**src/rtl/qspi_rx_sampler_if.sv**
```systemverilog
// Receive-side control and byte-stream bundle between the QSPI sampler and the AHB register block.
interface qspi_rx_sampler_if;
    logic        rx_start_i;
    logic [15:0] rx_len_i;
    logic [1:0]  rx_mode_i;
    logic [7:0]  rx_data_o;
    logic        rx_valid_o;
    logic        rx_ready_i;
    logic        rx_busy_o;
    logic        rx_done_o;
    logic        rx_ovf_o;

    modport slave (
        input  rx_start_i, rx_len_i, rx_mode_i, rx_ready_i,
        output rx_data_o, rx_valid_o, rx_busy_o, rx_done_o, rx_ovf_o
    );

    modport master (
        output rx_start_i, rx_len_i, rx_mode_i, rx_ready_i,
        input  rx_data_o, rx_valid_o, rx_busy_o, rx_done_o, rx_ovf_o
    );
endinterface

```
**src/rtl/qspi_rx_sampler.sv**
```systemverilog
// QSPI receive sampler: samples flash data on SCLK rising edges in x1/x2/x4 mode, packs bytes MSB-first into a FIFO.
// Latency: a completed byte is visible on rx_data_o/rx_valid_o the cycle after its last sampling strobe.
// Backpressure: FIFO absorbs FIFO_DEPTH bytes; a byte arriving when full (and no pop) is dropped and rx_ovf_o is set.
module qspi_rx_sampler #(
    parameter int FIFO_DEPTH = 4,
    parameter int FIFO_AW    = 2
) (
    input  logic               ahb_clk_i,
    input  logic               ahb_rst_i,
    input  logic               qspi_clk_i,
    input  logic               qspi_fullrate_i,
    input  logic [3:0]         qspi_io_i,
    qspi_rx_sampler_if.slave   rx_if
);

    typedef enum logic [1:0] {ST_IDLE, ST_SHIFT, ST_DONE} state_t;

    state_t             state_q, state_d;
    logic               clk_d;
    logic               strobe;
    logic [1:0]         mode_q;
    logic [15:0]        byte_cnt_q;
    logic [2:0]         bit_cnt_q;
    logic [2:0]         last_bit;
    logic [7:0]         sr_q, sr_d;
    logic               start_acc;
    logic               byte_done;
    logic               ovf_q;

    logic [7:0]         mem [FIFO_DEPTH];
    logic [FIFO_AW:0]   wr_ptr_q, rd_ptr_q;
    logic               fifo_empty, fifo_full;
    logic               push, pop, drop;

    assign strobe    = qspi_fullrate_i | (qspi_clk_i & ~clk_d);
    assign start_acc = rx_if.rx_start_i & (state_q == ST_IDLE);
    assign byte_done = (state_q == ST_SHIFT) & strobe & (bit_cnt_q == last_bit);

    // Mode 2'b11 falls through to the single-lane default.
    always_comb begin
        sr_d     = {sr_q[6:0], qspi_io_i[1]};
        last_bit = 3'd7;
        case (mode_q)
            2'b01: begin
                sr_d     = {sr_q[5:0], qspi_io_i[1:0]};
                last_bit = 3'd3;
            end
            2'b10: begin
                sr_d     = {sr_q[3:0], qspi_io_i[3:0]};
                last_bit = 3'd1;
            end
            default: ;
        endcase
    end

    always_comb begin
        state_d = state_q;
        case (state_q)
            ST_IDLE:  if (rx_if.rx_start_i) state_d = (rx_if.rx_len_i == 16'd0) ? ST_DONE : ST_SHIFT;
            ST_SHIFT: if (byte_done && byte_cnt_q == 16'd1) state_d = ST_DONE;
            ST_DONE:  state_d = ST_IDLE;
            default:  state_d = ST_IDLE;
        endcase
    end

    always_ff @(posedge ahb_clk_i or negedge ahb_rst_i) begin
        if (!ahb_rst_i) state_q <= ST_IDLE;
        else            state_q <= state_d;
    end

    always_ff @(posedge ahb_clk_i or negedge ahb_rst_i) begin
        if (!ahb_rst_i) begin
            clk_d      <= 1'b0;
            mode_q     <= 2'b00;
            byte_cnt_q <= 16'd0;
            bit_cnt_q  <= 3'd0;
            sr_q       <= 8'd0;
            ovf_q      <= 1'b0;
        end else begin
            clk_d <= qspi_clk_i;
            if (start_acc) begin
                mode_q     <= rx_if.rx_mode_i;
                byte_cnt_q <= rx_if.rx_len_i;
                bit_cnt_q  <= 3'd0;
                sr_q       <= 8'd0;
            end else if (state_q == ST_SHIFT && strobe) begin
                sr_q      <= sr_d;
                bit_cnt_q <= byte_done ? 3'd0 : bit_cnt_q + 3'd1;
                if (byte_done) byte_cnt_q <= byte_cnt_q - 16'd1;
            end
            if (start_acc)  ovf_q <= 1'b0;
            else if (drop)  ovf_q <= 1'b1;
        end
    end

    // Extra pointer MSB distinguishes full from empty when the indices match.
    assign fifo_empty = (wr_ptr_q == rd_ptr_q);
    assign fifo_full  = (wr_ptr_q[FIFO_AW] != rd_ptr_q[FIFO_AW]) &&
                        (wr_ptr_q[FIFO_AW-1:0] == rd_ptr_q[FIFO_AW-1:0]);
    assign pop        = ~fifo_empty & rx_if.rx_ready_i;
    assign push       = byte_done & (~fifo_full | pop);
    assign drop       = byte_done & fifo_full & ~pop;

    always_ff @(posedge ahb_clk_i or negedge ahb_rst_i) begin
        if (!ahb_rst_i) begin
            wr_ptr_q <= '0;
            rd_ptr_q <= '0;
        end else begin
            if (push) wr_ptr_q <= wr_ptr_q + 1'b1;
            if (pop)  rd_ptr_q <= rd_ptr_q + 1'b1;
        end
    end

    always_ff @(posedge ahb_clk_i) begin
        if (push) mem[wr_ptr_q[FIFO_AW-1:0]] <= sr_d;
    end

    assign rx_if.rx_data_o  = fifo_empty ? 8'h00 : mem[rd_ptr_q[FIFO_AW-1:0]];
    assign rx_if.rx_valid_o = ~fifo_empty;
    assign rx_if.rx_busy_o  = (state_q == ST_SHIFT);
    assign rx_if.rx_done_o  = (state_q == ST_DONE);
    assign rx_if.rx_ovf_o   = ovf_q;

endmodule

```
**src/flat_wrapper.sv**
```systemverilog
// flat-port wrapper written by rule: the top's interface ports become plain ports
module qspi_rx_sampler_flat 
#(
    parameter int FIFO_DEPTH = 4,
    parameter int FIFO_AW    = 2
)
  (ahb_clk_i, ahb_rst_i, qspi_clk_i, qspi_fullrate_i, qspi_io_i, rx_if_rx_start_i, rx_if_rx_len_i, rx_if_rx_mode_i, rx_if_rx_ready_i, rx_if_rx_data_o, rx_if_rx_valid_o, rx_if_rx_busy_o, rx_if_rx_done_o, rx_if_rx_ovf_o);
  qspi_rx_sampler_if rx_if_i ();
  input  logic ahb_clk_i;
  input  logic ahb_rst_i;
  input  logic qspi_clk_i;
  input  logic qspi_fullrate_i;
  input  logic [3:0] qspi_io_i;
  input wire logic [$bits(rx_if_i.rx_start_i)-1:0] rx_if_rx_start_i;
  input wire logic [$bits(rx_if_i.rx_len_i)-1:0] rx_if_rx_len_i;
  input wire logic [$bits(rx_if_i.rx_mode_i)-1:0] rx_if_rx_mode_i;
  input wire logic [$bits(rx_if_i.rx_ready_i)-1:0] rx_if_rx_ready_i;
  output wire logic [$bits(rx_if_i.rx_data_o)-1:0] rx_if_rx_data_o;
  output wire logic [$bits(rx_if_i.rx_valid_o)-1:0] rx_if_rx_valid_o;
  output wire logic [$bits(rx_if_i.rx_busy_o)-1:0] rx_if_rx_busy_o;
  output wire logic [$bits(rx_if_i.rx_done_o)-1:0] rx_if_rx_done_o;
  output wire logic [$bits(rx_if_i.rx_ovf_o)-1:0] rx_if_rx_ovf_o;
  assign rx_if_i.rx_start_i = rx_if_rx_start_i;
  assign rx_if_i.rx_len_i = rx_if_rx_len_i;
  assign rx_if_i.rx_mode_i = rx_if_rx_mode_i;
  assign rx_if_i.rx_ready_i = rx_if_rx_ready_i;
  assign rx_if_rx_data_o = rx_if_i.rx_data_o;
  assign rx_if_rx_valid_o = rx_if_i.rx_valid_o;
  assign rx_if_rx_busy_o = rx_if_i.rx_busy_o;
  assign rx_if_rx_done_o = rx_if_i.rx_done_o;
  assign rx_if_rx_ovf_o = rx_if_i.rx_ovf_o;
  qspi_rx_sampler #(.FIFO_DEPTH(FIFO_DEPTH), .FIFO_AW(FIFO_AW)) u_core (.ahb_clk_i(ahb_clk_i), .ahb_rst_i(ahb_rst_i), .qspi_clk_i(qspi_clk_i), .qspi_fullrate_i(qspi_fullrate_i), .qspi_io_i(qspi_io_i), .rx_if(rx_if_i));
endmodule
```
**config.mk**
```make
export PLATFORM = asap7
export DESIGN_NAME = qspi_rx_sampler_flat
export DESIGN_NICKNAME = d
export VERILOG_FILES = /design/src/rtl/qspi_rx_sampler_if.sv /design/src/rtl/qspi_rx_sampler.sv /design/src/flat_wrapper.sv
export SDC_FILE = /design/constraint.sdc
export NUM_CORES = 1
export LEC_CHECK = 0
export ABC_AREA = 1
export BUFFER_PORTS_ARGS = -buffer_cell BUFx2_ASAP7_75t_R
export CAP_MARGIN = 20
export CORE_MARGIN = 2.5
export CORE_UTILIZATION = 55
export CORNER = BC
export CTS_CLUSTER_SIZE = 28
export DETAILED_ROUTE_END_ITERATION = 6
export PLACE_DENSITY = 0.79
export SYNTH_ARGS = -nofsm -noshare
export SYNTH_HDL_FRONTEND = slang
export SYNTH_SLANG_ARGS = --single-unit
```
**constraint.sdc**
```tcl
# times in ps, capacitances in fF
create_clock -name ahb_clk_i -period 220 [get_ports ahb_clk_i]
set_input_delay 44 -clock ahb_clk_i [delete_from_list [all_inputs] [get_ports ahb_clk_i]]
set_output_delay 44 -clock ahb_clk_i [all_outputs]
set_load 0.5 [all_outputs]
```
==> out/results.ini, run 1 <==
[sta]
setup_violations = 9
tightestPinTransition_ps = 134
hold_viol = 0
finalMaxSlewViolations = 0
max_slew_margin_pct = 58.0
rsz0062_at_grt = true
fin_ws_ps = -15.1
finalCriticalPeriod_ps = 235
timing.fmax_mhz = 4250
fin_crit_sh_pct = 107
finClkSkew_ps = 3.36

[pwr]
p_leak_nw = 46.7
p_switching_mw = 1.12
combPwrFrac_pct = 56.3
pwr-share-clk_pct = 13.9
power_density_mw_per_mm2 = 34000
netSwitchingFraction_pct = 41.6
ir_drop_mv = 15.5
pwr-share-seq_pct = 29.8
p_int_mw = 1.57

[global_routing]
grt_pass1_wl_um = 2160
grt_pass1_vias = 4443
track_usage_pct = 6.22
grt_start_max_net_pins = 39
globalRouteOverflowTotal = 0

[finish]
n_antenna_cell = 0
drive_above_1_share_pct = 32.7
nets = 631
area_growth_pct = 15.8
num-fill-cells = 573
fin_area_um2 = 79.0

[placement]
port_buffers = 39
hpwl_um = 989
place_area_um2 = 75.6
place_ws_ps = 4.08
place_congestion = 0.543

[setup_path]
cp_max_fo = 5
crit_path_cell_trace = XNOR2x2, NAND2x2, NOR2x2, INVx3, OA21x2, BUFx3
critPathSlowestCell = DFFASRHQNx1
critical_path_class = reg2out
crit_arrival_ps = 191
worst_setup_path_start_kind = flop
path_delay_family = flip-flops
cp_num_buf_inv = 2
worstPathRequired_ps = 176
end_kind = output pin
cpPeakStageDelay_ps = 49

[min_path]
hold_path.class = in2reg

[routing]
vias = 4578
dr_wl_m4_um = 105
wl_m2_um = 490
drt-wirelength-per-cell_um = 1.88
first_iter_violations = 76
vias_per_cell = 6.65
routed_wl_um = 1290
first_pass_iters = 3
drc_errors = 0
wl_m3_um = 643
antenna_left = 0

[clock_network]
cts_sinks = 70
clkTransAtPathRegs_ps = 18
cts_tree = done
root_buffer = BUFx4
htree_levels = 3
clockBufferDepth = 2
insertion_delay_ps = 48
cts_buffers = 9

[die]
die_width_um = 16.1
num_rows = 40
coreArea_um2 = 120
start_util_pct = 57.0
pin_count = 40
die_h_um = 16.1
dieArea_um2 = 260

[logic_synthesis]
syn_inst = 499
synth_area_um2 = 68.2
yosysWarnings = 1
ys_seq_area_share_pct = 34.8
synth-async-reset-ratio_pct = 54.3
yosys_register_bits = 70
synth.avg_cell_area_um2 = 0.137
synthFlopType = DFFASRHQNx1
netlist-cell-type-count = 35

[flow_run]
max-cap-violations = 0

[run_status]
status = finished with violations
violations = negative setup slack

==> repair_timing <==
action	in CTS	in global routing
pin swaps	7	7
setup buffers	3	4
gates resized for setup	22	4
hold endpoints to repair	1	0
hold buffers	1	0
cloned	1	0
endpoints found under the setup margin	9	25
==> power by group through the flow <==
stage	logic, mW	registers (mW)	clock network, mW
6_report	1.51	0.801	0.374
5_1_grt	1.59	0.809	0.393
4_1_cts	1.50	0.804	0.379
3_5_place_dp	1.40	0.819	0
3_3_place_gp	1.38	0.814	0
2_1_floorplan	1.16	0.816	0
==> sequential cells by signal, summed over array words and instances, names as in the netlist, 2 cells and up <==
register and count:
u_core.mem 32, u_core.state_q 2, u_core.byte_cnt_q 16, u_core.bit_cnt_q 3
u_core.rd_ptr_q 3, u_core.wr_ptr_q 3, u_core.sr_q 7, u_core.mode_q 2
==> layout make-up <==
cell class / instances / area (um2) / share of cell area [%]
Clock buffer: 11 / 1.53 / 1.94
Clock inverter: 5 / 0.365 / 0.462
Tie cell: 38 / 1.66 / 2.10
Timing Repair Buffer: 76 / 6.75 / 8.55
Sequential cell: 70 / 23.7 / 30.1
Multi-Input combinational cell: 328 / 38.9 / 49.3
Inverter: 79 / 3.63 / 4.60
Timing Repair inverter: 1 / 0.0583 / 0.0738
Tap cell: 80 / 2.33 / 2.95
==> path summary, 6_finish.rpt <==
check / from / to / slack, ps / cells past startpoint
min in group asynchronous: ahb_rst_i / u_core.sr_q[0] / 21 / 1
max in group asynchronous: ahb_rst_i / u_core.byte_cnt_q[9] / 174 / 1
setup reg to reg: u_core.mode_q[0] / u_core.wr_ptr_q[0] / 6 / 6
setup / recovery: u_core.rd_ptr_q[0] / rx_if_rx_data_o[0] / -15 / 6
hold reg to reg: u_core.byte_cnt_q[7] / u_core.byte_cnt_q[7] / 39 / 1
hold / removal: qspi_clk_i / u_core.clk_d / 6 / 2
==> per-layer routing <==
metal,global-route usage (%),share of wire [%]
M2,13.7,38
M3,12.3,50
M4,2.11,8.1
M5,2.02,4.1
M6,0,0
M7,0,0
==> kinds of logic after synthesis <==
kind of cell	share of synthesized area, %
other cells	0.0642
xor+xnor	3.55
simple gates	29.3
compound gates	23.8
buf+inv	8.40
flops	34.8
==> worst reg2reg max path, stage delays in order (launching register included) <==
cell         delay [ps]
DFFASRHQNx1          60
XOR2x1               28
XOR2x2               31
INVx3                 9
NOR3x2               13
BUFx6f               21
XOR2x2               38
==> cell usage in the layout, fill, tap and decap left out, types with 2 or more instances in the layout <==
master,count
INVx1,71
AO22x1,14
TIEHIx1,38
DFFASRHQNx1,38
OAI21x1,58
NAND2x1,36
OR4x1,4
AOI21x1,14
INVx2,5
INVx3,9
BUFx6f,9
AND3x1,8
BUFx2,31
BUFx4,9
NAND2x2,32
NAND3x1,35
XOR2x2,11
BUFx3,35
NOR2x2,5
XNOR2x2,3
AOI22x1,8
AO21x1,14
DFFHQNx1,32
OA21x2,30
AND4x1,2
AND2x2,11
NOR2x1,34
==> cells in the mapped netlist (all sizes together) (8+ instances only) <==
| library cell | instances | area, um2 |
|---|---|---|
| AND2 | 12 | 1.11 |
| AND3 | 8 | 0.700 |
| AO21 | 14 | 1.22 |
| AO22 | 15 | 1.97 |
| AOI21 | 14 | 1.63 |
| AOI22 | 8 | 1.17 |
| BUF | 21 | 2.16 |
| DFFASRHQN | 38 | 14.4 |
| DFFHQN | 32 | 9.33 |
| INV | 79 | 3.57 |
| NAND2 | 68 | 7.76 |
| NAND3 | 36 | 5.90 |
| NOR2 | 39 | 3.53 |
| OA21 | 30 | 3.06 |
| OAI21 | 58 | 6.77 |
| XOR2 | 12 | 1.94 |
==> stage by stage <==
| stage | util, % | setup TNS [ps] | hold WS (ps) | total power, mW | cells |
|---|---|---|---|---|---|
| 2_1_floorplan | - | -0.319 | 27.1 | 1.98 | 536 |
| 3_3_place_gp | 63.3 | 0 | 38.3 | 2.19 | 663 |
| 3_5_place_dp | 63.3 | 0 | 38.6 | 2.22 | 663 |
| 4_1_cts | 65.7 | -135 | 4.57 | 2.68 | 684 |
| 5_1_grt | 66.1 | -191 | 2.55 | 2.79 | 688 |
| 6_report | 66.1 | -120 | 6.10 | 2.69 | 688 |
(Power assumes the default switching activity.)
==> run 2: changes to the inputs <==
Settings changed: MAX_ROUTING_LAYER set to M5, SLEW_MARGIN set to 20.
==> out/results.ini, run 2 (synthesized netlist as in run 1, its figures left out) <==
[die]
dieArea_um2 = 260
die_h_um = 16.1
num_rows = 40
die_width_um = 16.1
pin_count = 40
coreArea_um2 = 120
start_util_pct = 57.0

[finish]
fin_area_um2 = 78.8
stdcell_count = 688
layout_commonest_cell = INVx1
nets = 632
final_cell_mix = INVx1, OAI21x1, DFFASRHQNx1, TIEHIx1, BUFx3
largest_register_ffs = 32
drive_above_1_share_pct = 32.6
n_antenna_cell = 0
area_growth_pct = 15.6

[global_routing]
grt_pass1_vias = 4380
grt_pass1_wl_um = 2130
use_m4_pct = 2.13
track_usage_pct = 8.03
grt_start_max_net_pins = 39
grtUsagem3_pct = 12.3
grt_busiest_layer = M2
globalRouteOverflowTotal = 0
use_m2_pct = 13.3

[setup_path]
crit-reg2reg-launch = u_core.mode_q[0]
cp_max_fo = 8
rr_worst_depth = 6
worstPathRequired_ps = 176
startpoint = u_core.rd_ptr_q[0]
r2r_setup_slack_ps = 7
critPathSlowestCell = DFFASRHQNx1
r2r_end = u_core.wr_ptr_q[0]
crit_arrival_ps = 191
cpPeakStageDelay_ps = 49
worst_setup_path_start_kind = flop
end_kind = output pin
path_common_cell = OA21x2
crit_path_cell_trace = BUFx6f, BUFx4f, OA21x2, OA21x2, OA21x2, BUFx3
critical_path_class = reg2out

[sta]
rsz0062_at_grt = true
max_slew_margin_pct = 51.2
tightestPinTransition_ps = 156
finalCriticalPeriod_ps = 235
timing.fmax_mhz = 4250
setup_violations = 9
fin_ws_ps = -15.3
hold_viol = 0
finalMaxSlewViolations = 0
finClkSkew_ps = 3.22
fin_crit_sh_pct = 107

[pwr]
pwr-share-seq_pct = 30.1
p_leak_nw = 46.5
power_density_mw_per_mm2 = 33800
p_int_mw = 1.55
pwr-share-clk_pct = 13.2
netSwitchingFraction_pct = 41.7
combPwrFrac_pct = 56.7
p_switching_mw = 1.11
ir_drop_mv = 14.4

[clock_network]
insertion_delay_ps = 47
clockBufferDepth = 2
cts_sinks = 70
cts_buffers = 9
cts_tree = done
clkTransAtPathRegs_ps = 17
htree_levels = 3
root_buffer = BUFx4

[placement]
hpwl_um = 1000
place_congestion = 0.617
placed_cells = 663
place_area_um2 = 75.6
port_buffers = 39

[run_status]
status = finished with violations
violations = negative setup slack

[min_path]
hp-start = qspi_clk_i
whs_path_depth = 2
hold_path.class = in2reg
min_to = u_core.clk_d

[routing]
vias = 4553
antenna_left = 0
drt-wirelength-per-cell_um = 1.86
routed_wl_um = 1280
first_pass_iters = 3
first_iter_violations = 87
vias_per_cell = 6.62
drc_errors = 0

[flow_run]
max-cap-violations = 0

run 2: final cells by class:
cell class | count | area [um2]
fill | 624 | 40.7
tap | 80 | 2.33
sequential | 70 | 23.7
clock buffer | 11 | 1.47
tie | 38 | 1.66
clock inverter | 4 | 0.262
timing repair buffer | 77 | 6.78
inverter | 79 | 3.62
timing repair inverter | 1 | 0.0583
multi-input combinational | 328 | 38.9
run 2: how the worst max path moves through the flow:
stage / cells after the start / slack (ps) / to
after CTS: 6 / -18 / rx_if_rx_data_o[2]
after global routing: 6 / -23 / rx_if_rx_data_o[0]
after detailed placement: 9 / 5 / u_core.mem[0][2]
after global placement: 8 / 9 / u_core.mem[1][1]
after floorplan: 10 / -0.2 / u_core.byte_cnt_q[14]
final: 6 / -15 / rx_if_rx_data_o[2]
run 2: metrics by stage:
stage          power, mW  setup TNS [ps]  hold slack (ps)  util (%)  worst slack, ps
2_1_floorplan       1.98          -0.319             27.1         -           -0.160
3_5_place_dp        2.22               0             39.5      63.3             4.99
6_report            2.66            -125             7.14      65.9            -15.3
5_1_grt             2.76            -196             4.93      65.9            -23.2
3_3_place_gp        2.20               0             38.2      63.3             8.94
4_1_cts             2.64            -141             5.60      65.4            -18.0
run 2: repair_timing:
item	4_1_cts	5_1_grt
pin swaps	4	2
resized for setup	21	2
cloned	1	0
endpoints found under the setup margin	9	23
hold buffers	1	0
setup buffers	1	7
hold endpoints to repair	1	0
run 2: routing by layer:
metal	wire length, um	up-vias
M1	-	1793
M2	479	2523
M3	642	195
M4	106	42
M5	54	0
M6	0	0
M7	0	-
run 2: power by group through the flow:
stage / clock network, mW / registers, mW / logic, mW
after floorplan: 0 / 0.816 / 1.16
after global placement: 0 / 0.814 / 1.38
after detailed placement: 0 / 0.818 / 1.40
after CTS: 0.356 / 0.804 / 1.48
after global routing: 0.370 / 0.810 / 1.58
final: 0.351 / 0.801 / 1.51
run 2: worst max-delay path: cells and delay by family, from the launching register on:
family          cells  cell delay (ps)
flops               1               49
buf+inv             3               48
compound gates      3               47
==> run 3: changes to the inputs <==
==> constraint.sdc (replaced) <==
# times in ps, capacitances in fF
create_clock -name ahb_clk_i -period 220 [get_ports ahb_clk_i]
set_input_delay 66 -clock ahb_clk_i [delete_from_list [all_inputs] [get_ports ahb_clk_i]]
set_output_delay 66 -clock ahb_clk_i [all_outputs]
set_load 0.5 [all_outputs]
==> out/results.ini, run 3 (synthesized netlist as in run 1, its figures left out) <==
[finish]
area_growth_pct = 16.2
layout_commonest_cell = INVx1
drive_above_1_share_pct = 32.6
n_antenna_cell = 0
nets = 634
largest_register_ffs = 32
final_cell_mix = INVx1, OAI21x1, BUFx3, DFFASRHQNx1, TIEHIx1
stdcell_count = 691

[routing]
antenna_left = 0
routed_wl_um = 1270
vias_per_cell = 6.57
first_pass_iters = 4
vias = 4541
first_iter_violations = 73
drc_errors = 0
drt-wirelength-per-cell_um = 1.84

[setup_path]
worst_setup_path_start_kind = flop
cp_num_buf_inv = 2
critPathSlowestCell = DFFASRHQNx1
cp_num_cells = 6
endpoint = rx_if_rx_data_o[0]
critical_path_class = reg2out
startpoint = u_core.rd_ptr_q[0]
crit-reg2reg-launch = u_core.mode_q[0]
worstPathRequired_ps = 154
end_kind = output pin
cpPeakStageDelay_ps = 48
crit_arrival_ps = 194
cp_max_fo = 9
r2r_setup_slack_ps = 9
r2r_end = u_core.mem[2][2]
rr_worst_depth = 8
crit_path_cell_trace = XNOR2x2, NAND2x1, NOR2x1, INVx2, OA21x2, BUFx3
path_delay_family = flip-flops

[placement]
place_congestion = 0.579
hpwl_um = 986
placed_cells = 666
port_buffers = 39

[clock_network]
clkTransAtPathRegs_ps = 17
cts_buffers = 9
cts_tree = done
htree_levels = 3
clockBufferDepth = 2
root_buffer = BUFx4
insertion_delay_ps = 47
hold_buffers = 0
cts_sinks = 70

[sta]
tightestPinTransition_ps = 140
hold_viol = 0
setup_violations = 9
max_slew_margin_pct = 56.4
finalCriticalPeriod_ps = 260
rsz0062_at_grt = true
finClkSkew_ps = 3.28
fin_ws_ps = -40.4
finalMaxSlewViolations = 0
timing.fmax_mhz = 3840
fin_crit_sh_pct = 118

[run_status]
violations = negative setup slack
status = finished with violations

[pwr]
p_leak_nw = 47.0
power_density_mw_per_mm2 = 33100
finalPower_mw = 2.62
ir_drop_mv = 16.3

[die]
coreArea_um2 = 120
die_h_um = 16.1
die_width_um = 16.1
num_rows = 40
pin_count = 40
start_util_pct = 57.0
dieArea_um2 = 260

[min_path]
hold_path.class = in2reg

[global_routing]
grt_start_max_net_pins = 39
globalRouteOverflowTotal = 0
grt_pass1_vias = 4433
track_usage_pct = 7.85
grt_pass1_wl_um = 2090

[flow_run]
max-cap-violations = 0

## run 3: worst min path at each step
stage                               startpoint              endpoint  slack (ps)  depth (start not counted)
after floorplan           u_core.byte_cnt_q[7]  u_core.byte_cnt_q[7]          37                          1
after global placement    u_core.byte_cnt_q[7]  u_core.byte_cnt_q[7]          38                          1
after detailed placement  u_core.byte_cnt_q[7]  u_core.byte_cnt_q[7]          40                          1
after CTS                           qspi_clk_i          u_core.clk_d          16                          1
after global routing                qspi_clk_i          u_core.clk_d          15                          1
final                               qspi_clk_i          u_core.clk_d          18                          1
## run 3: area by class of cell
class / count / area, um2
Multi-Input combinational cell: 328 / 38.8
Tie cell: 38 / 1.66
Clock buffer: 13 / 1.46
Timing Repair Buffer: 80 / 7.42
Fill cell: 616 / 40.4
Sequential cell: 70 / 23.7
Tap cell: 80 / 2.33
Inverter: 79 / 3.60
Clock inverter: 3 / 0.204
## run 3: power breakdown
| group | internal, mW | total (mW) | switching [mW] |
|---|---|---|---|
| Clock | 0.162 | 0.338 | 0.176 |
| Sequential | 0.710 | 0.803 | 0.0926 |
| Combinational | 0.665 | 1.48 | 0.817 |
## run 3: stage by stage
stage	util (%)	hold WS (ps)	setup slack, ps	instance area, um2	TNS (ps)
final	66.2	18.2	-40.4	79.2	-344
after global routing	66.2	15.0	-48.9	79.2	-420
after CTS	65.7	16.4	-42.7	78.6	-366
after detailed placement	63.8	39.6	-1.26	76.3	-14.8
after global placement	63.8	38.3	0.377	76.3	0
after floorplan	-	37.2	-0.160	69.8	-0.319
## run 3: worst register-to-register path, delay by kind of cell (launching register included)
kind	cells	stage delay, ps
xor gates and xnor gates	2	51
buffers and inverters	3	55
DFF	1	49
and+or+nand+nor	3	49
## run 3: per-layer routing
metal  up-vias  global-route usage (%)  wire (um)
M1        1798                       -          -
M2        2484                    13.0        466
M3         221                    12.0        625
M4          38                    1.85        114
M5           0                    2.58         64
M6           0                       -          0
M7           -                       -          0
## run 3: repair_timing
action / 4_1_cts / 5_1_grt
pin swaps: 2 / 2
gates resized for setup: 14 / 2
setup buffers: 3 / 6
endpoints found under the setup margin: 10 / 39
